<file path="config.mk">
export PLATFORM = asap7
export DESIGN_NAME = adder_pipe_flat
export DESIGN_NICKNAME = d
export VERILOG_FILES = /design/src/rtl/adder_pipe_if.sv /design/src/rtl/adder_pipe.sv /design/src/flat_wrapper.sv
export SDC_FILE = /design/constraint.sdc
export NUM_CORES = 1
export LEC_CHECK = 0
export ABC_AREA = 1
export BUFFER_PORTS_ARGS = -buffer_cell BUFx4_ASAP7_75t_R
export CORE_UTILIZATION = 25
export CORNER = TC
export DETAILED_ROUTE_END_ITERATION = 12
export GPL_TIMING_DRIVEN = 0
export SETUP_SLACK_MARGIN = 20.0
export SLEW_MARGIN = 20
export SYNTH_ARGS = -nofsm -noshare
export SYNTH_HDL_FRONTEND = slang
export SYNTH_SLANG_ARGS = --single-unit
</file>
<file path="constraint.sdc">
# times in ps, capacitances in fF
create_clock -name clk -period 348 [get_ports clk]
set_input_delay 0 -clock clk [delete_from_list [all_inputs] [get_ports clk]]
set_output_delay 0 -clock clk [all_outputs]
set_load 2 [all_outputs]
</file>
<file path="src/rtl/adder_pipe_if.sv">
// adder_pipe_if: operand/result handshake bundle for adder_pipe.
// ovf exists only when ADDER_PIPE_OVF_EN is defined.
interface adder_pipe_if #(
  parameter int WIDTH = 8
);
  logic             inValid;
  logic             inReady;
  logic [WIDTH-1:0] add;
  logic [WIDTH-1:0] aug;
  logic             preC;
  logic             sub;
  logic             outValid;
  logic             outReady;
  logic [WIDTH-1:0] sum;
  logic             proC;
`ifdef ADDER_PIPE_OVF_EN
  logic             ovf;
`endif

  modport master (
    output inValid, add, aug, preC, sub,
    output outReady,
`ifdef ADDER_PIPE_OVF_EN
    input  ovf,
`endif
    input  inReady, outValid, sum, proC
  );

  modport slave (
    input  inValid, add, aug, preC, sub,
    input  outReady,
`ifdef ADDER_PIPE_OVF_EN
    output ovf,
`endif
    output inReady, outValid, sum, proC
  );
endinterface

</file>
<file path="src/rtl/adder_pipe.sv">
// adder_pipe: chunked pipelined add/sub, one CHUNK per stage, global stall.
// Optional signed-overflow output enabled by ADDER_PIPE_OVF_EN.
module adder_pipe #(
  parameter int WIDTH  = 8,
  parameter int STAGES = 2
) (
  input  logic        clk,
  input  logic        rst_n,
  adder_pipe_if.slave bus
);
  localparam int C = WIDTH / STAGES;

  logic adv;

  for (genvar k = 0; k < STAGES; k++) begin : g
    localparam int RW = WIDTH - k * C;
    localparam int SW = (k + 1) * C;

    logic [RW-1:0] ai;
    logic [RW-1:0] bi;
    logic          ci;
    logic          vi;
    logic [C:0]    t;
    logic [SW-1:0] sn;
    logic [SW-1:0] s;
    logic          v;
    logic          c;

    if (k == 0) begin : src
      assign ai = bus.add;
      assign bi = bus.sub ? ~bus.aug : bus.aug;
      assign ci = bus.sub | bus.preC;
      assign vi = bus.inValid;
      assign sn = t[C-1:0];
    end else begin : src
      assign ai = g[k-1].hi.a;
      assign bi = g[k-1].hi.b;
      assign ci = g[k-1].c;
      assign vi = g[k-1].v;
      assign sn = {t[C-1:0], g[k-1].s};
    end

    assign t = {1'b0, ai[C-1:0]}
             + {1'b0, bi[C-1:0]}
             + {{C{1'b0}}, ci};

    // data holds across bubbles so sum only moves on a real load
    always_ff @(posedge clk or negedge rst_n) begin
      if (!rst_n) begin
        v <= 1'b0;
        c <= 1'b0;
        s <= '0;
      end else if (adv) begin
        v <= vi;
        if (vi) begin
          c <= t[C];
          s <= sn;
        end
      end
    end

    if (k < STAGES - 1) begin : hi
      logic [RW-C-1:0] a;
      logic [RW-C-1:0] b;

      always_ff @(posedge clk or negedge rst_n) begin
        if (!rst_n) begin
          a <= '0;
          b <= '0;
        end else if (adv && vi) begin
          a <= ai[RW-1:C];
          b <= bi[RW-1:C];
        end
      end
    end

`ifdef ADDER_PIPE_OVF_EN
    if (k == STAGES - 1) begin : of
      logic o;

      // carry into MSB is recovered from the MSB sum bit
      always_ff @(posedge clk or negedge rst_n) begin
        if (!rst_n) begin
          o <= 1'b0;
        end else if (adv && vi) begin
          o <= ai[RW-1] ^ bi[RW-1]
             ^ t[C-1] ^ t[C];
        end
      end
    end
`endif
  end

  assign adv          = !g[STAGES-1].v || bus.outReady;
  assign bus.inReady  = adv;
  assign bus.outValid = g[STAGES-1].v;
  assign bus.sum      = g[STAGES-1].s;
  assign bus.proC     = g[STAGES-1].c;
`ifdef ADDER_PIPE_OVF_EN
  assign bus.ovf      = g[STAGES-1].of.o;
`endif
endmodule

</file>
<file path="src/flat_wrapper.sv">
// flat-port wrapper written by rule: the top's interface ports become plain ports
module adder_pipe_flat 
#(
  parameter int WIDTH  = 8,
  parameter int STAGES = 2
)
  (clk, rst_n, bus_inValid, bus_add, bus_aug, bus_preC, bus_sub, bus_outReady, bus_inReady, bus_outValid, bus_sum, bus_proC);
  adder_pipe_if #(.WIDTH(WIDTH)) bus_i ();
  input  logic clk;
  input  logic rst_n;
  input wire logic [$bits(bus_i.inValid)-1:0] bus_inValid;
  input wire logic [$bits(bus_i.add)-1:0] bus_add;
  input wire logic [$bits(bus_i.aug)-1:0] bus_aug;
  input wire logic [$bits(bus_i.preC)-1:0] bus_preC;
  input wire logic [$bits(bus_i.sub)-1:0] bus_sub;
  input wire logic [$bits(bus_i.outReady)-1:0] bus_outReady;
  output wire logic [$bits(bus_i.inReady)-1:0] bus_inReady;
  output wire logic [$bits(bus_i.outValid)-1:0] bus_outValid;
  output wire logic [$bits(bus_i.sum)-1:0] bus_sum;
  output wire logic [$bits(bus_i.proC)-1:0] bus_proC;
  assign bus_i.inValid = bus_inValid;
  assign bus_i.add = bus_add;
  assign bus_i.aug = bus_aug;
  assign bus_i.preC = bus_preC;
  assign bus_i.sub = bus_sub;
  assign bus_i.outReady = bus_outReady;
  assign bus_inReady = bus_i.inReady;
  assign bus_outValid = bus_i.outValid;
  assign bus_sum = bus_i.sum;
  assign bus_proC = bus_i.proC;
  adder_pipe #(.WIDTH(WIDTH), .STAGES(STAGES)) u_core (.clk(clk), .rst_n(rst_n), .bus(bus_i));
endmodule
</file>
**Word level (Yosys, flattened, before mapping)**

Cells that the tools add are included.

- Output and inout port bits: 11
- Bits in registers: 24
- Input port bits: 22

- Reduce and logical (&&, ||, !) cells: 5
- Multiplexer cells: 1
- $add $sub $neg: 4
- Bitwise logic cells: 2

Operators by type and width:

| operator | number |
|---|---|
| $add A4 B4 Y5 | 2 |
| $add A5 B1 Y5 | 2 |
| $mux W8 | 1 |
| $not A8 Y8 | 1 |
| $reduce_and A2 Y1 | 2 |
| $logic_and A1 B1 Y1 | 1 |
| $logic_not A1 Y1 | 1 |
| $logic_or A1 B1 Y1 | 1 |
| $or A1 B1 Y1 | 1 |

**Logic depth before layout (Yosys ltp)**

- Word-level depth: 4
- Mapped depth: 8

**Worst setup path before layout**

OpenSTA, ideal clock, no wires.

- Path type: reg-to-reg
- Start point: reg u_core.g[0].hi.a[0]
- End point: reg u_core.g[1].s[7] (netlist: u_core.bus.sum[7])
- Library setup time: 19.3 ps
- Setup slack: 90.3 ps
- Stages on the path, launching flop included: 8
- Data arrival time: 238.4 ps
- Required time: 328.7 ps
- Path through: DFFASRHQNx1 INVx1 FAx1 INVx1 FAx1 FAx1 XOR2x2 AO21x1

- Cells in the longest elaborated chain, start to end: 2

RTL lines:

| what | RTL line | text |
|---|---|---|
| start, declared | adder_pipe.sv:63 | `logic [RW-C-1:0] a;` |
| start signal, assigned | adder_pipe.sv:71 | `a <= ai[RW-1:C];` |
| $add A4 B4 Y5 | adder_pipe.sv:44 | `+ {1'b0, bi[C-1:0]}` |
| $add A5 B1 Y5 | adder_pipe.sv:45 | `+ {{C{1'b0}}, ci};` |
| end signal, assigned | adder_pipe.sv:57 | `s <= sn;` |
| end, declared | adder_pipe.sv:25 | `logic [SW-1:0] s;` |

No other way between the ends.
A chain may end at the register's enable or synchronous reset.

**Worst setup path after layout**

Ends and elaborated chain as after synthesis.

==> impl_metrics.json <==
{
  "routedWlPerCell_um": 1.12,
  "tritoncts": "done",
  "num_vias": 1234,
  "postSynthCellCount": 130,
  "drtPass1Iterations": 2,
  "slew_violations": 0,
  "reg2reg_slack_ps": 78,
  "cts-root-buf": "BUFx2",
  "avgSynthCellArea_sq_um": 0.151,
  "floorplan.die.height_um": 10.9,
  "die_w_um": 10.9,
  "pwr-share-comb_pct": 46.5,
  "postRouteAntennaNets": 0,
  "ys_seq_elements": 24,
  "hp-class": "in -> reg",
  "setup_viol": 0,
  "clk_path_buf_depth": 2,
  "clkTransAtPathRegs_ps": 37,
  "grt.m3_usage_pct": 6.43,
  "crit_arrival_ps": 304,
  "grt.overflow.total": 0,
  "synth_top_area_cell": "DFFASRHQNx1",
  "place_area_sq_um": 25.7,
  "placement.io_buffers": 31,
  "pin_count": 33,
  "synth_cell_types": 24,
  "drtIter0Drc": 23,
  "fillers": 399,
  "hold_path_end": "u_core.g[0].c$_DFFE_PN0P_",
  "sw_frac_of_total_pct": 34.3,
  "synth-adder-area-share_pct": 5.87,
  "tightest_slew_ps": 103,
  "cts_buffers": 3,
  "syn_to_final_growth_pct": 39.7,
  "critPathLaunchType": "register",
  "drc": 0,
  "synthTopCellsByArea": "DFFASRHQNx1, NOR2x1, AO21x1",
  "path_buf_inv": 2,
  "mostFrequentLayoutCells": "BUFx4, BUFx2, DFFASRHQNx1, TIEHIx1, INVx1",
  "synth_simple_gate_area_share_pct": 14.0,
  "dp_hpwl_um": 247,
  "min_path_cells": 4,
  "gr-usage-m4_pct": 1.20,
  "cp.required_ps": 382,
  "fin_area_sq_um": 27.4,
  "initial_utilization_pct": 25.8,
  "min_from": "bus_aug[3]",
  "post_synth_xor_area_fraction_pct": 11.7,
  "clkLatencyLatePin_ps": 48,
  "synth_compound_area_share_pct": 15.2,
  "slowest_stage": "DFFASRHQNx1",
  "relSlewSlack_pct": 67.8,
  "wirelength_um": 304,
  "final_nets": 237,
  "max_freq_ghz": 3.70,
  "use_m2_pct": 8.22,
  "cp_max_fo": 2,
  "fp.dieArea_sq_um": 118,
  "max_stage_delay_ps": 68,
  "first_global_vias": 1284,
  "power_density_nw_per_um2": 10300,
  "crit_path_end_kind": "register",
  "htree_levels": 1,
  "drive_gt1_share_pct": 38.0,
  "status": "complete, no violations",
  "gp_congestion": 0.519,
  "internal_power_mw": 0.186,
  "ys_async_sr_fraction_pct": 100,
  "clkPwrFrac_pct": 11.2,
  "cp_top_family": "adder cells",
  "pwr-share-seq_pct": 42.3,
  "crit_top_cell": "FAx1",
  "power.leakage_nw": 16.9,
  "cap_viol_max_count": 0,
  "top_usage_layer": "M2",
  "fin_util_pct": 36.0,
  "fin_setup_tns_ps": 0,
  "grt_max_degree": 25,
  "final-hold-violation-count": 0,
  "track_usage_pct": 3.58,
  "r2r_start": "u_core.g[0].hi.a[0]$_DFFE_PN0P_",
  "rsz0062_at_grt": "false",
  "antenna_cells": 0,
  "rows": 32,
  "vias_per_cell": 4.54,
  "layout_min_cycle_time_ps": 270,
  "synth_top_flop_cell": "DFFASRHQNx1",
  "netlist_area_sq_um": 19.6,
  "cts_sinks": 24,
  "cp_cell_sequence": "INVx1 -> FAx1 -> INVx1 -> FAx1 -> FAx1 -> XOR2x2 -> AO21x1",
  "grt_pass1_wl_um": 559,
  "r2r_end": "u_core.bus.sum[7]$_DFFE_PN0P_",
  "fin_skew_ps": 3.45,
  "synth_comb_area_leader": "compound AO/OA/AOI/OAI gates",
  "critPathKind": "reg -> reg",
  "yosys_warnings": 1,
  "ff2ff_path_depth": 7,
  "core_sq_um": 76.0,
  "period_share_pct": 77.7,
  "synth_top_area_share_pct": 46.4,
  "hold_slack_ps": 2.69,
  "cts_setup_buffers": 0,
  "ir_drop_v": 0.00190,
  "ys_seq_area_share_pct": 46.4,
  "switchingPower_mw": 0.0972,
  "mostFrequentLayoutCell": "BUFx4"
}
what timing repair did:
action / CTS / global route
hold endpoints to repair: 36 / 1
gates resized for setup: 0 / 0
hold buffers: 20 / 1
state kept, by name, indices dropped and copies added (netlist names):
name and count:
u_core.bus.proC 1, u_core.bus.sum 8, u_core.g.c 1, u_core.g.v 1
u_core.g.hi.a 4, u_core.g.hi.b 4, u_core.bus.outValid 1, u_core.g.s 4
power groups by stage:
stage                     logic [mW]  clock network [mW]  registers [mW]
after CTS                      0.134              0.0331           0.120
after floorplan               0.0904                   0           0.121
after global routing           0.140              0.0349           0.121
final                          0.132              0.0317           0.120
after global placement         0.129                   0           0.123
after detailed placement       0.130                   0           0.123
final cells by class:
| type | count | area [sq um] | share of cell area (%) |
|---|---|---|---|
| clock buffers | 3 | 0.219 | 0.798 |
| plain buffers | 4 | 0.394 | 1.44 |
| well taps | 64 | 1.87 | 6.81 |
| tie cells | 24 | 1.05 | 3.83 |
| repair buffers | 52 | 4.69 | 17.1 |
| inverters | 21 | 0.919 | 3.35 |
| flip-flops and latches | 24 | 9.10 | 33.2 |
| multi-input cells | 80 | 9.17 | 33.5 |
cells by family after synthesis:
logic type / count (synthesis)
DFF: 24
and+or+nand+nor: 30
adders and majority gates: 6
xor gates and xnor gates: 14
AOI/OAI and AO/OA: 30
other: 1
buffers and inverters: 25
synthesized netlist by cell type (3+ instances only):
library cell,number
NOR2x1,20
NAND2x1,5
XOR2x2,9
AOI21x1,3
FAx1,5
INVx1,21
OAI21x1,5
AO21x1,17
DFFASRHQNx1,24
tightest hold or removal path, stage by stage:
cell and delay (ps):
BUFx4 19, XOR2x2 30, OAI21x1 13, OAI21x1 8
worst max-delay path by stage:
stage,cells after the start,slack [ps],from,to
after detailed placement,7,82,u_core.g[0].hi.a[0]$_DFFE_PN0P_,u_core.bus.sum[7]$_DFFE_PN0P_
after CTS,7,74,u_core.g[0].hi.a[0]$_DFFE_PN0P_,u_core.bus.sum[7]$_DFFE_PN0P_
after floorplan,7,90,u_core.g[0].hi.a[0]$_DFFE_PN0P_,u_core.bus.sum[7]$_DFFE_PN0P_
final,7,78,u_core.g[0].hi.a[0]$_DFFE_PN0P_,u_core.bus.sum[7]$_DFFE_PN0P_
after global routing,7,63,u_core.g[0].hi.a[0]$_DFFE_PN0P_,u_core.bus.sum[7]$_DFFE_PN0P_
after global placement,7,82,u_core.g[0].hi.a[0]$_DFFE_PN0P_,u_core.bus.sum[7]$_DFFE_PN0P_
per-layer routing:
metal | wire length (um) | share of wire (%) | vias up
M5 | 14 | 4.6 | 0
M6 | 0 | 0 | 0
M7 | 0 | 0 | -
M2 | 134 | 44 | 646
M1 | - | - | 518
M4 | 23 | 7.6 | 13
M3 | 131 | 43 | 57
through the flow:
stage	std cells	setup WS [ps]	power, mW
floorplan	153	90.3	0.211
global placement	248	81.9	0.252
detailed placement	248	81.6	0.252
CTS	271	74.5	0.287
global route	272	62.8	0.296
finish	272	77.6	0.283
(Power assumes the default switching activity.)
